$ cat config.mk
export PLATFORM = asap7
export DESIGN_NAME = data_cache
export DESIGN_NICKNAME = d
export VERILOG_FILES = /design/src/rtl/data_cache.sv
export SDC_FILE = /design/constraint.sdc
export NUM_CORES = 1
export LEC_CHECK = 0
export BUFFER_PORTS_ARGS = -buffer_cell BUFx2_ASAP7_75t_R
export CORE_MARGIN = 2.5
export CORE_UTILIZATION = 58
export CORNER = TC
export CTS_CLUSTER_SIZE = 30
export DETAILED_ROUTE_END_ITERATION = 12
export MAX_ROUTING_LAYER = M5
export PLACE_DENSITY_LB_ADDON = 0.1
export SYNTH_ARGS = -nofsm -noshare
export SYNTH_HDL_FRONTEND = slang
export SYNTH_SLANG_ARGS = --single-unit
$ cat constraint.sdc
# times in ps, capacitances in fF
create_clock -name clk -period 620 [get_ports clk]
set_clock_uncertainty 5 [all_clocks]
set_input_delay 62 -clock clk [delete_from_list [all_inputs] [get_ports clk]]
set_output_delay 62 -clock clk [all_outputs]
set_load 0.5 [all_outputs]
$ cat src/rtl/data_cache.sv
// Direct-mapped, write-through, no-write-allocate data cache with one-word lines.
// Optional hit/miss counters are compiled in when DATA_CACHE_STATS_EN is defined.
module data_cache #(
    parameter int DATA_WIDTH    = 32,
    parameter int ADDRESS_WIDTH = 32,
    parameter int SETS          = 16
) (
    input  logic                     clk,
    input  logic                     rst,
    input  logic                     req,
    input  logic                     we,
    input  logic [ADDRESS_WIDTH-1:0] a,
    input  logic [DATA_WIDTH-1:0]    wd,
    output logic [DATA_WIDTH-1:0]    rd,
    output logic                     stall,
    output logic                     mem_req,
    output logic                     mem_we,
    output logic [ADDRESS_WIDTH-1:0] mem_a,
    output logic [DATA_WIDTH-1:0]    mem_wd,
    input  logic [DATA_WIDTH-1:0]    mem_rd,
    input  logic                     mem_ack
`ifdef DATA_CACHE_STATS_EN
    ,
    output logic [31:0]              hit_count,
    output logic [31:0]              miss_count
`endif
);

    localparam int IW = $clog2(SETS);
    localparam int TW = ADDRESS_WIDTH - 2 - IW;

    typedef enum logic [1:0] {IDLE, FILL, WRITE, DONE} state_t;

    state_t                     state_q, state_d;
    logic [SETS-1:0]            valid_q;
    logic [TW-1:0]              tag_q  [SETS];
    logic [DATA_WIDTH-1:0]      data_q [SETS];
    logic                       mem_req_q, mem_we_q;
    logic [ADDRESS_WIDTH-1:0]   mem_a_q;
    logic [DATA_WIDTH-1:0]      mem_wd_q;

    logic [IW-1:0]              idx;
    logic [TW-1:0]              tag;
    logic                       hit, ack, issue;
    logic                       addr_unused;

    assign idx         = a[IW+1:2];
    assign tag         = a[ADDRESS_WIDTH-1:IW+2];
    assign hit         = valid_q[idx] && (tag_q[idx] == tag);
    assign ack         = mem_ack && mem_req_q;
    assign addr_unused = ^a[1:0];

    always_comb begin
        state_d = state_q;
        stall   = 1'b0;
        rd      = '0;
        issue   = 1'b0;
        case (state_q)
            IDLE: begin
                if (req) begin
                    if (we) begin
                        stall   = 1'b1;
                        issue   = 1'b1;
                        state_d = WRITE;
                    end else if (hit) begin
                        rd = data_q[idx];
                    end else begin
                        stall   = 1'b1;
                        issue   = 1'b1;
                        state_d = FILL;
                    end
                end
            end
            FILL, WRITE: begin
                stall = 1'b1;
                if (ack) state_d = DONE;
            end
            DONE: begin
                if (req && !we) rd = data_q[idx];
                state_d = IDLE;
            end
            default: state_d = IDLE;
        endcase
    end

    always_ff @(posedge clk or negedge rst) begin
        if (!rst) begin
            state_q   <= IDLE;
            valid_q   <= '0;
            mem_req_q <= 1'b0;
            mem_we_q  <= 1'b0;
            mem_a_q   <= '0;
            mem_wd_q  <= '0;
        end else begin
            state_q <= state_d;
            if (state_q == FILL && ack) valid_q[idx] <= 1'b1;
            // Bus outputs are captured at issue so they stay stable until the ack.
            if (issue) begin
                mem_req_q <= 1'b1;
                mem_we_q  <= we;
                mem_a_q   <= {a[ADDRESS_WIDTH-1:2], 2'b00};
                if (we) mem_wd_q <= wd;
            end else if (ack) begin
                mem_req_q <= 1'b0;
                mem_we_q  <= 1'b0;
            end
        end
    end

    // Store hits refresh the line only once memory has accepted the write.
    always_ff @(posedge clk) begin
        if (state_q == FILL && ack) begin
            data_q[idx] <= mem_rd;
            tag_q[idx]  <= tag;
        end else if (state_q == WRITE && ack && hit) begin
            data_q[idx] <= wd;
        end
    end

    assign mem_req = mem_req_q;
    assign mem_we  = mem_we_q;
    assign mem_a   = mem_a_q;
    assign mem_wd  = mem_wd_q;

`ifdef DATA_CACHE_STATS_EN
    logic [31:0] hit_count_q, miss_count_q;

    always_ff @(posedge clk or negedge rst) begin
        if (!rst) begin
            hit_count_q  <= '0;
            miss_count_q <= '0;
        end else if (state_q == IDLE && req && !we) begin
            if (hit) begin
                if (hit_count_q != 32'hFFFF_FFFF) hit_count_q <= hit_count_q + 32'd1;
            end else begin
                if (miss_count_q != 32'hFFFF_FFFF) miss_count_q <= miss_count_q + 32'd1;
            end
        end
    end

    assign hit_count  = hit_count_q;
    assign miss_count = miss_count_q;
`endif

endmodule
### Word-level counts from Yosys, hierarchy flattened

Memories as Yosys holds them, arrays and structs flattened.
Cells that the tools add are included.

| operators by class | value |
|---|---|
| order comparisons | 2 |
| eq/ne operators | 7 |
| multiplexer cells | 28 |
| bitwise gates (word level) | 2 |
| reductions and logical operators | 13 |

Operators by type and width:

| kind | number |
|---|---|
| two-way mux 32 bit | 5 |
| case mux 32 bit (2 select lines) | 1 |
| equality test 26 bit | 1 |
| OR 16 bit | 1 |
| two-way mux 1 bit | 14 |
| two-way mux 2 bit | 4 |
| logical AND 1 bit | 7 |
| case mux 2 bit (3 select lines) | 1 |
| < comparator 4 x 5 -> 1 bit (second input constant) | 1 |
| binary-select mux 1 bit (select 4 bit) | 1 |
| demux 1 bit (select 4 bit) | 1 |
| equality test 2 bit (second input constant) | 2 |
| greater-or-equal comparator 4 x 1 -> 1 bit (second input constant) | 1 |
| != test 2 bit (second input constant) | 2 |
| != test 3 bit (second input constant) | 1 |
| AND reduction 3 bit | 1 |
| equality test 2 x 1 -> 1 bit (second input constant) | 1 |
| zero test 2 bit | 1 |
| case mux 1 bit (2 select lines) | 1 |
| AND reduction 2 bit | 1 |
| nonzero test 2 bit | 1 |
| OR reduction 2 bit | 1 |
| zero test 1 bit | 1 |
| OR 1 bit | 1 |

| storage, ports and cells | value |
|---|---|
| register bits | 82 |
| bits in writable memories | 928 |
| output and inout bits | 99 |
| word-level logic and storage cells | 60 |
| memories | 2 |

Memory list:

| memory | words | width | read ports | clocked after memory_dff | wr ports | line | text |
|---|---|---|---|---|---|---|---|
| data_q | 16 | 32 | 1 | 0 | 1 | 37 | `logic [DATA_WIDTH-1:0] data_q [SETS];` |
| tag_q | 16 | 26 | 1 | 0 | 1 | 36 | `logic [TW-1:0] tag_q [SETS];` |

### Logic depth before layout (Yosys ltp)

Gate-level depths: netlist of the first run.

| depth | value |
|---|---|
| depth in word-level cells | 8 |
| gate-level depth with buffers | 17 |
| depth with buffers taken out | 10 |

### Worst setup path before layout of the first run

Ideal clock, no wire load.

| path | value |
|---|---|
| path type | input-to-output |
| from | input a[3] |
| to | output rd[10] |
| data arrival time | 514.8 ps |
| data required time | 553.0 ps |
| setup slack | 38.2 ps |
| stages on the path | 16 |
| path buffers | 6 |
| cell sequence | BUFx6f > BUFx6f > BUFx6f > BUFx3 > NAND2x1 > OA211x2 > OA211x2 > AO21x1 > OR4x1 > OR5x1 > OR5x1 > OR3x1 > OA21x2 > BUFx2 > BUFx3 > AOI21x1 |

| on the way | value |
|---|---|
| longest elaborated chain between the ends | 7 |

Ends and longest elaborated chain:

| item | line | text |
|---|---|---|
| from (decl) | 12 | `input logic [ADDRESS_WIDTH-1:0] a,` |
| memory (16 x 26 bit) or binary-select mux 1 bit (select 4 bit) (tied branches) | n/a |  |
| equality test 26 bit or two-way mux 1 bit (tied branches) | 49 | `assign hit = valid_q[idx] && (tag_q[idx] == tag);` |
| logical AND 1 bit | 49 |  |
| two-way mux 32 bit | 65 | `end else if (hit) begin` |
| two-way mux 32 bit | 61 | `if (we) begin` |
| two-way mux 32 bit | 60 | `if (req) begin` |
| case mux 32 bit (2 select lines) * | 58 | `case (state_q)` |
| to (decl) | 14 | `output logic [DATA_WIDTH-1:0] rd,` |

Mark *: on every way between the ends. The rest lies on a longest branch, timed or not. The select of a mux whose other input is x is not followed.

### Worst setup path in the final report of the first run

| path | value |
|---|---|
| from | memory tag_q[14][0] (netlist bit) |
| to | output rd[20] |

| on the way | value |
|---|---|
| longest elaborated chain between the ends | 7 |

Ends and longest elaborated chain:

| item | line |
|---|---|
| from (decl) | 36 |
| memory (16 x 26 bit) | n/a |
| equality test 26 bit | 49 |
| logical AND 1 bit | 49 |
| two-way mux 32 bit | 65 |
| two-way mux 32 bit | 61 |
| two-way mux 32 bit | 60 |
| case mux 32 bit (2 select lines) | 58 |

No other way between the ends.

==> results of run 1 <==
## per-stage QoR
step,std cells,hold WS [ps]
global placement,5579,46.2
CTS,5839,0.247
floorplan,5292,35.8
finish,5847,8.55
detailed placement,5579,46.9
global route,5847,2.79
## logic make-up after synthesis
family / count (synthesis) / synth area share
AOI/OAI and AO/OA: 1754 / 0.291
xor gates and xnor gates: 19 / 0.00436
buffers and inverters: 975 / 0.0883
and+or+nand+nor: 1450 / 0.185
other: 2 / 0.000125
DFF: 1010 / 0.432
## layout make-up
class | count | area [um^2] | share of cell area
sequential | 1010 | 302 | 0.398
tie | 84 | 3.67 | 0.00484
clock buffer | 89 | 23.3 | 0.0307
timing repair buffer | 679 | 64.4 | 0.0849
multi-input combinational | 3223 | 336 | 0.443
clock inverter | 12 | 1.50 | 0.00198
tap | 318 | 9.27 | 0.0122
inverter | 432 | 19.1 | 0.0251
## layer usage
metal  up-vias  GRT usage  routed length (um)
M1       18432          -                   -
M2       28185      0.300                6400
M3        3168      0.289                9250
M4         364     0.0214                1820
M5           0     0.0232                 490
M6           0          -                   0
M7           -          -                   0
## how the worst max path moves through the flow
stage | start | endpoint | slack [ps] | cells past startpoint
floorplan | a[3] | rd[10] | 38 | 16
global placement | a[2] | rd[10] | -18 | 14
detailed placement | a[2] | rd[10] | -18 | 14
CTS | tag_q[2][17] | rd[20] | -51 | 12
global route | tag_q[7][19] | rd[19] | -60 | 12
finish | tag_q[14][0] | rd[20] | -48 | 12
## placed cells by master, fill, tap and decap left out, types with 15 or more instances in the layout
cell / Yosys / routed
OAI21x1: 32 / 32
OR3x1: 142 / 142
AOI22x1: 513 / 513
XNOR2x2: 17 / 17
BUFx6f: 29 / 135
BUFx10: 0 / 15
NAND2x1: 474 / 474
NOR2x1: 319 / 319
AO21x2: 0 / 16
BUFx2: 442 / 320
DFFHQNx1: 928 / 928
OR2x2: 79 / 79
TIEHIx1: 1 / 82
OA21x2: 114 / 114
INVx1: 431 / 428
OR5x1: 19 / 19
AOI21x1: 42 / 42
AO21x1: 597 / 581
OA211x2: 364 / 364
AND2x2: 164 / 164
OR4x1: 31 / 31
AO33x2: 18 / 18
BUFx3: 70 / 218
AND3x1: 203 / 203
OAI22x1: 35 / 35
BUFx16f: 0 / 52
DFFASRHQNx1: 82 / 82
## synthesized netlist by cell type (31+ instances only)
master	instances	area [um^2]
AND2x2	164	14.3
AND3x1	203	17.8
AO21x1	597	52.2
AOI21x1	42	4.90
AOI22x1	513	74.8
BUFx2	442	32.2
BUFx3	70	6.12
DFFASRHQNx1	82	31.1
DFFHQNx1	928	271
INVx1	431	18.9
NAND2x1	474	41.5
NOR2x1	319	27.9
OA211x2	364	42.5
OA21x2	114	11.6
OAI21x1	32	3.73
OAI22x1	35	5.10
OR2x2	79	6.91
OR3x1	142	12.4
OR4x1	31	3.16
## flip-flops by register name (all words and copies together) (netlist names)
register  flops
mem_a        30
mem_wd       32
mem_req       1
valid_q      16
tag_q       416
state_q       2
data_q      512
mem_we        1
## power by group through the flow
stage / Sequential (mW) / Clock (mW) / Combinational (mW)
final: 3.53 / 1.48 / 1.91
after global placement: 3.59 / 0 / 1.81
after floorplan: 3.56 / 0 / 1.55
after CTS: 3.53 / 1.49 / 1.89
after detailed placement: 3.60 / 0 / 1.83
after global routing: 3.56 / 1.54 / 2.00
## what timing repair did
action / in CTS / in global routing
cloned: 0 / 0
setup buffers: 4 / 7
pin swaps: 6 / 1
hold endpoints to repair: 612 / 1
endpoints found under the setup margin: 33 / 32
hold buffers: 155 / 1
==> results by group, run 1 <==
Worst hold path
  – HP Start: a[19]
  – Worst min-delay path class: input port to flip-flop
  – Hold Crit Depth: 2
  – Hold Path End: tag_q[2][13]

Worst setup path
  – Crit path buf inv count: 2
  – Worst EP arrival: ~600 ps
  – FF-to-FF End: data_q[2][22]
  – Worst-path cell chain: NAND2x1 -> OA211x2 -> OA211x2 -> AO21x1 -> OR5x1 -> OR5x1 -> OR5x1 -> OR3x1 -> OA21x2 -> BUFx6f -> AOI21x1 -> BUFx3
  – Worst path max stage delay: 59 ps
  – Slowest-stage cell, CP: DFFHQNx1
  – CP required: approximately 550 ps
  – R2R cell count: 13
  – Reg2reg start: tag_q[8][5]
  – Crit path max fanout: 8
  – CP Launch Type: flip-flop
  – Top delay family on crit path: simple AND/OR/NAND/NOR gates
  – WS Path Type: flip-flop to output port
  – CP endpoint kind: output port
  – Most used cell, CP: OR5x1
  – R2R setup slack: ~73 ps

Yosys
  – Sequential area share after synthesis: 0.432
  – Ys async rst share: 0.0812
  – Yosys warns: 1
  – Cells after Synth: between 5k and 6k
  – Synth cell types: between 40 and 50
  – Flops & latches, synth: roughly 1k
  – Synthesized cell area: 699 um^2
  – Main synth FF type: DFFHQNx1
  – Syn avg cell area: 0.134 um^2

Layout
  – Share of cells above drive strength 1: 0.284
  – Fillers: around 6.3k
  – Final instance area: around 760 um^2
  – Final core occ: 0.638
  – Final Net Count: around 5.6k
  – Synthesis-to-finish area growth: 8.53%
  – # diodes: 0

STA
  – Slew Viols, Final: 70
  – Final min period: between 600 and 700 ps
  – Peak Freq: about 1500 MHz
  – Slew HR: -0.143
  – Setup violators final: 32
  – Setup TNS: -1315 ps
  – Worst slew pin tran: roughly 370 ps
  – Hold Violations, Final: 0
  – Final Cycle Share: 1.08
  – Final worst setup slack: -47.6 ps
  – Unrepaired setup endpoints after global routing: yes

Detailed routing
  – Final WL: roughly 18 mm
  – Vias per cell: between 8 and 9
  – Routed WL per cell: between 3 and 4 um
  – Vias: 50.1k
  – Residual DRC: 0
  – Drt pass-1 iters: 5
  – Post-route ant nets: 0
  – Initial DRC count: about 1.2k

Clock tree
  – Clock Pin Slew Worst Setup and Hold Paths: between 20 and 25 ps
  – Root buf cell: BUFx8
  – Htree depth: 2
  – Clk sinks: ~1.0k
  – Clock Tree Buf Depth: 3
  – Inserted Clock Buffers: between 50 and 60
  – Clk Latency, worst-skew pair: between 100 and 150 ps
  – CTS tree: done

Global route
  – Total congestion overflow: 0
  – Gr usage total: 0.171
  – First-pass GRT wire length: between 20 and 30 mm
  – Largest net degree at the start of global routing: between 100 and 150
  – Number of global-route vias before repair: roughly 43k

Placed design
  – GP Congestion: ~0.65
  – Place WS: -18.4 ps
  – I/O Buffers: 195
  – Post-DP Area: 721 um^2
  – Hpwl dp: ~11 mm

Run status
  – Status: complete, but fails checks
  – Failing checks: slew limit, setup timing

Pwr
  – Clock group share of total power: 0.214
  – Comb pwr share: 0.276
  – Maximum vdd ir drop: approximately 3.6 mV
  – Sw frac: 0.283
  – Total power draw: approximately 6.9 mW
  – P_sw: a little under 2 mW
  – Part of the power in registers: 0.510
  – Cell-internal power: a little under 5 mW
  – PwrDens: just over 9000 nW/um^2
  – Leakage power total: approximately 690 nW

Die
  – Initial Util: 0.588
  – Die W: ~40 um
  – Die H: 39.7 um
  – Die area: about 1600 um^2
  – Core footprint: ~1200 um^2
  – Num rows: 127
  – I/O Pins: 200

Job
  – Max-cap violations: 0
Power figures use the tool's default switching activity.
==> run 2, diff against run 1 <==
- ABC_AREA: unset -> 1
==> run 2 against run 1 <==
The flow now finishes without violations. Critical endpoint is now rd[13]. Combinational power decreased by 77%. Sequential cell count unchanged. Area after synthesis rose by 15%. Largest power group unchanged. Worst setup slack better by 50 ps.
==> results by group, run 2 <==
Worst setup path
  – CP endpoint: rd[13]
  – Crit path max fanout: 53
  – CP Launch Type: input port
  – R2R setup slack: ~110 ps
  – CP startpoint: a[2]
  – FF-to-FF End: data_q[2][18]
  – Worst EP arrival: 550 ps
  – CP required: 553 ps
  – R2R cell count: 18
  – WS Path Type: input port to output port
  – Reg2reg start: tag_q[10][24]
  – CP endpoint kind: output port

Pwr
  – Total power draw: ~3.9 mW
  – Clock group share of total power: 0.392
  – PwrDens: approximately 4600 nW/um^2
  – Leakage power total: about 770 nW
  – Comb pwr share: 0.112
  – Sw frac: 0.265
  – Cell-internal power: 2.84 mW
  – Part of the power in registers: 0.497
  – P_sw: 1.02 mW
  – Maximum vdd ir drop: around 3 mV

Layout
  – Biggest register: data_q
  – Most common cell after layout, fill and taps aside: OAI21x1
  – Max reg flops: ~500
  – Final Net Count: 6,628
  – # diodes: 0
  – Cell Count, Final, Fillers Out: a little under 7k
  – Fillers: approximately 7.4k
  – Reg area: between 300 and 400 um^2
  – Final instance area: between 800 and 900 um^2
  – Synthesis-to-finish area growth: 4.98%
  – Most frequent cells in the layout: 1,393 x OAI21x1, 940 x INVx1, 928 x DFFHQNx1, 896 x NOR2x1, 438 x AO21x1
  – Share of cells above drive strength 1: 0.124
  – Combined area of the multi-input logic cells: 412 um^2

Detailed routing
  – Routed WL per cell: between 2 and 3 um
  – Initial DRC count: about 1.2k
  – Residual DRC: 0
  – Drt pass-1 iters: 5
  – WL M2: between 7 and 8 mm
  – Detail Route M4 WL: about 3.1 mm
  – Final WL: roughly 20 mm
  – Post-route ant nets: 0
  – M3 Wirelength: slightly above 9 mm
  – Vias per cell: just over 8
  – Vias: roughly 56k

Job
  – Max-cap violations: 0

STA
  – Peak Freq: between 1500 and 2000 MHz
  – Unrepaired setup endpoints after global routing: no
  – Hold Violations, Final: 0
  – Setup TNS: 0 ps
  – Final Cycle Share: 0.996
  – Worst slew pin tran: between 200 and 300 ps
  – Final worst setup slack: 2.59 ps
  – Slew HR: 0.128
  – Setup violators final: 0
  – Slew Viols, Final: 0
  – Final min period: 617 ps

Die
  – Die area: roughly 1800 um^2
  – Die W: between 40 and 50 um
  – I/O Pins: 200
  – Core footprint: between 1000 and 1500 um^2
  – Num rows: 137
  – Initial Util: 0.585
  – Die H: around 42 um

Clock tree
  – Root buf cell: BUFx8
  – Htree depth: 2
  – CTS tree: done
  – Clk sinks: ~1k
  – Clk Latency, worst-skew pair: between 100 and 150 ps
  – Clock Tree Buf Depth: 3
  – Clock Pin Slew Worst Setup and Hold Paths: around 19 ps
  – Inserted Clock Buffers: between 50 and 60

Yosys
  – Largest cells by area after synthesis: DFFHQNx1 34%, OAI21x1 20%, NOR2x1 9.8%
  – Flops & latches, synth: approximately 1.0k
  – Synth top area share: 0.336
  – Cells after Synth: about 6.4k
  – Commonest cells in the netlist: 1,393 x OAI21x1, 957 x INVx1, 928 x DFFHQNx1
  – Synth area leader: DFFHQNx1
  – Ys async rst share: 0.0812
  – Synthesized cell area: ~800 um^2
  – Count leader, synth: OAI21x1
  – Yosys warns: 1
  – Syn avg cell area: roughly 0.13 um^2
  – Sequential area share after synthesis: 0.375
  – Synth cell types: 33
  – Main synth FF type: DFFHQNx1

Worst hold path
  – Worst min-delay path class: input port to asynchronous set/reset pin

Placed design
  – Post-DP Area: slightly above 800 um^2
  – I/O Buffers: 195
  – Hpwl dp: 12.5 mm
  – Cells after DPL: between 6k and 7k
  – Place WS: approximately 8 ps
  – GP Congestion: 0.639

Global route
  – First-pass GRT wire length: 29.5 mm
  – Total congestion overflow: 0
  – Largest net degree at the start of global routing: 130
  – Number of global-route vias before repair: 48.2k
  – Gr usage total: 0.171

Run status
  – Status: finished, final reports clean
-- run 2: power by group through the flow --
| stage | logic [mW] | clock network (mW) | registers (mW) |
|---|---|---|---|
| CTS | 0.428 | 1.52 | 1.92 |
| floorplan | 0.353 | 0 | 1.98 |
| detailed placement | 0.417 | 0 | 1.98 |
| global route | 0.450 | 1.57 | 1.91 |
| global placement | 0.415 | 0 | 1.98 |
| finish | 0.432 | 1.51 | 1.92 |
-- run 2: how the worst min path moves through the flow --
stage                    start             to  slack [ps]  cells past startpoint
floorplan                  rst      mem_a[10]          36                      0
global placement    valid_q[1]     valid_q[1]          51                      1
detailed placement  valid_q[1]     valid_q[1]          51                      1
CTS                      a[24]  tag_q[14][18]         0.2                      2
global route               rst       mem_a[4]         0.8                      4
finish                     rst       mem_a[4]           4                      4
-- run 2: timing repair --
item | 4_1_cts | 5_1_grt
setup endpoints to repair | 13 | 32
gates resized for setup | 1 | 5
hold buffers | 103 | 1
hold endpoints to repair | 282 | 1
setup buffers | 0 | 3
pin swaps | 0 | 1
-- run 2: routing by layer --
metal,part of all wire,vias up,GRT usage
M7,0,-,-
M6,0,0,-
M5,0.011,0,0.0114
M4,0.15,212,0.0496
M3,0.45,3601,0.248
M2,0.38,31577,0.333
M1,-,20923,-
-- run 2: cell type report --
type / count / area share
Multi-Input combinational cell: 3885 / 0.488
Sequential cell: 1010 / 0.357
Timing Repair Buffer: 527 / 0.0588
Inverter: 964 / 0.0506
Clock buffer: 90 / 0.0277
Tap cell: 343 / 0.0118
Tie cell: 84 / 0.00435
Clock inverter: 14 / 0.00179
-- run 2: per-stage QoR --
step | hold slack, ps | util
after floorplan | 35.8 | -
after global placement | 50.9 | 0.590
after detailed placement | 51.2 | 0.590
after CTS | 0.175 | 0.614
after global routing | 0.779 | 0.614
final | 3.95 | 0.614
-- run 2: cell families (layout without fill, tap and decap cells) --
logic type             count (synthesis)  after routing  share of synthesized area
XOR/XNOR                              13             13                    0.00259
AND/OR/NAND/NOR                     1431           1431                      0.164
buffers and inverters               1505           1595                      0.113
other                                  2             84                   0.000109
flip-flops                          1010           1010                      0.375
AO/OA/AOI/OAI                       2441           2441                      0.345
-- run 2: critical path, stage by stage --
cell and delay (ps):
BUFx8 31, INVx11 28, BUFx6f 47, NOR2x1 15
OAI21x1 16, AOI21x1 14, NOR2x1 25, AND2x2 28
AOI21x1 10, NAND2x1 22, NOR2x1 15, NAND2x1 22
NOR2x2 25, NAND2x2 23, AO21x2 38, BUFx6f 33
NOR2x1 13, BUFx2 20
==> run 3, diff against run 2 <==
- clock period: 620 -> 580 ps (I/O delays scaled with it)
==> run 3 against run 2 <==
Register-to-register slack got worse by 29 ps. Hold slack improved by 5.1 ps. Critical endpoint is now rd[19]. Sequential cell count unchanged. Non-clock buffer count increased by 166. Via count increased by 0.96%. Sequential power increased by 7%. Cell count increased by 2.4%. First-iteration DRC count increased by 0.43%. Sequential share of layout area decreased by 0.76 points. Clock power increased by 5%. Highest routed layer unchanged. Total power increased by 6.9%. Largest cell class unchanged. Core utilization increased by 1.3 points.
==> results by group, run 3 (synthesis gave the netlist of run 2 again) <==
Worst setup path
  – Worst EP arrival: slightly above 500 ps
  – WS Path Type: flip-flop to output port
  – R2R cell count: 18
  – R2R setup slack: between 70 and 80 ps
  – CP required: about 520 ps
  – CP endpoint kind: output port
  – FF-to-FF End: data_q[15][3]
  – Crit path max fanout: 6
  – Reg2reg start: tag_q[10][24]
  – CP Launch Type: flip-flop

Job
  – Max-cap violations: 0

Clock tree
  – Root buf cell: BUFx8
  – Clk Latency, worst-skew pair: around 110 ps
  – Clock Tree Buf Depth: 3
  – Inserted Clock Buffers: 56
  – Clock Pin Slew Worst Setup and Hold Paths: ~18 ps
  – CTS tree: done
  – Htree depth: 2
  – Clk sinks: approximately 1.0k

Detailed routing
  – Initial DRC count: 1,158
  – Drt pass-1 iters: 4
  – Post-route ant nets: 0
  – Final WL: slightly above 20 mm
  – Vias per cell: ~8.0
  – Residual DRC: 0
  – Routed WL per cell: between 2 and 3 um
  – Vias: 56.9k

STA
  – Setup TNS: 0 ps
  – Final Cycle Share: 0.990
  – Slew Viols, Final: 0
  – Peak Freq: 1740 MHz
  – Setup violators final: 0
  – Hold Violations, Final: 0
  – Final min period: approximately 570 ps
  – Unrepaired setup endpoints after global routing: yes
  – Slew HR: 0.114
  – Worst slew pin tran: 284 ps
  – Final worst setup slack: 5.99 ps

Die
  – Core footprint: around 1400 um^2
  – Num rows: between 100 and 150
  – Die H: 42.3 um
  – Initial Util: 0.585
  – I/O Pins: 200
  – Die W: 42.3 um
  – Die area: 1790 um^2

Layout
  – Most common cell after layout, fill and taps aside: OAI21x1
  – Final Net Count: between 6k and 7k
  – Share of cells above drive strength 1: 0.146
  – Biggest register: data_q
  – Most frequent cells in the layout: 1,393 x OAI21x1, 940 x INVx1, 928 x DFFHQNx1, 893 x NOR2x1, 438 x AO21x1
  – Synthesis-to-finish area growth: 7.26%
  – Max reg flops: 512
  – Final instance area: between 800 and 900 um^2
  – # diodes: 0

Global route
  – Number of global-route vias before repair: a little under 50k
  – First-pass GRT wire length: 29.6 mm
  – M3 Use GR: 0.258
  – Largest net degree at the start of global routing: 130
  – Gr usage total: 0.172
  – Total congestion overflow: 0
  – GRT busiest layer: M2
  – M4 Track Usage GR: 0.0501
  – GR Layer Usage M2: 0.326

Placed design
  – I/O Buffers: just under 200
  – GP Congestion: 0.632
  – Hpwl dp: roughly 13 mm
  – Post-DP Area: 826 um^2
  – Place WS: -2.99 ps

Run status
  – Status: finished, final reports clean

Worst hold path
  – Worst min-delay path class: input port to flip-flop
  – HP Start: a[18]
  – Hold Path End: tag_q[8][12]
  – Hold Crit Depth: 2

Pwr
  – PwrDens: ~4800 nW/um^2
  – Maximum vdd ir drop: 3.74 mV
  – Leakage power total: 801 nW
[run 3: cell count changes in the layout (fill, tap and decap cells not counted), moves of 4 or more]
| cell | change |
|---|---|
| BUFx2 | +19 |
| BUFx3 | +72 |
| BUFx4f | -4 |
| BUFx6f | +73 |
| BUFx8 | +5 |
| INVx3 | +4 |
[run 3: layout make-up]
class,count,area [um^2]
clock buffer,89,22.9
clock inverter,15,1.53
fill,7197,513
inverter,964,42.8
multi-input combinational,3885,413
sequential,1010,302
tap,343,10.0
tie,84,3.67
timing repair buffer,693,68.3
[run 3: worst max path at each step]
stage	from	to	slack [ps]	depth (start not counted)
3_3_place_gp	a[2]	rd[28]	-2	18
4_1_cts	tag_q[12][24]	rd[19]	-0.5	17
3_5_place_dp	a[2]	rd[21]	-3	18
6_report	tag_q[10][24]	rd[19]	6	17
5_1_grt	tag_q[10][24]	rd[26]	-16	17
2_1_floorplan	a[3]	rd[10]	58	19
[run 3: timing repair]
item,in CTS,in global routing
endpoints found under the setup margin,32,32
endpoints found under the hold margin,364,0
hold buffers,133,0
pin swaps,7,7
setup buffers,9,15
resized for setup,7,14
cloned,1,0
[run 3: layer usage]
layer  vias to the layer above  routed length, um
M7                           -                  0
M6                           0                  0
M5                           0                246
M4                         197               3100
M3                        3657               9360
M2                       31742               7690
M1                       21256                  -
[run 3: per-stage QoR]
stage                     utilization  hold slack (ps)  total power, mW  instances
after floorplan                     -             31.8             2.50       6484
after global placement          0.601             51.2             2.58       6821
after detailed placement        0.601             51.5             2.58       6821
after CTS                       0.626            0.171             4.13       7068
after global routing            0.627             3.01             4.21       7083
final                           0.627             9.08             4.13       7083
[run 3: critical path: stages, from the launching register on]
cell      delay (ps)
DFFHQNx1          57
NOR2x1            18
INVx1             12
AOI21x1           15
OAI21x1           13
NAND2x1           27
OAI21x1           17
INVx1             17
AOI21x1           14
INVx1             14
NOR2x1            13
NAND2x1           21
NOR2x2            23
NAND2x2           18
AO21x2            42
BUFx6f            32
NOR2x1            11
BUFx2             20
[run 3: where the power goes]
group	switching, mW	internal (mW)	leakage [nW]	total [mW]
sequential	0.0131	2.04	216	2.05
clock	0.755	0.837	36.9	1.59
combinational	0.325	0.157	548	0.483
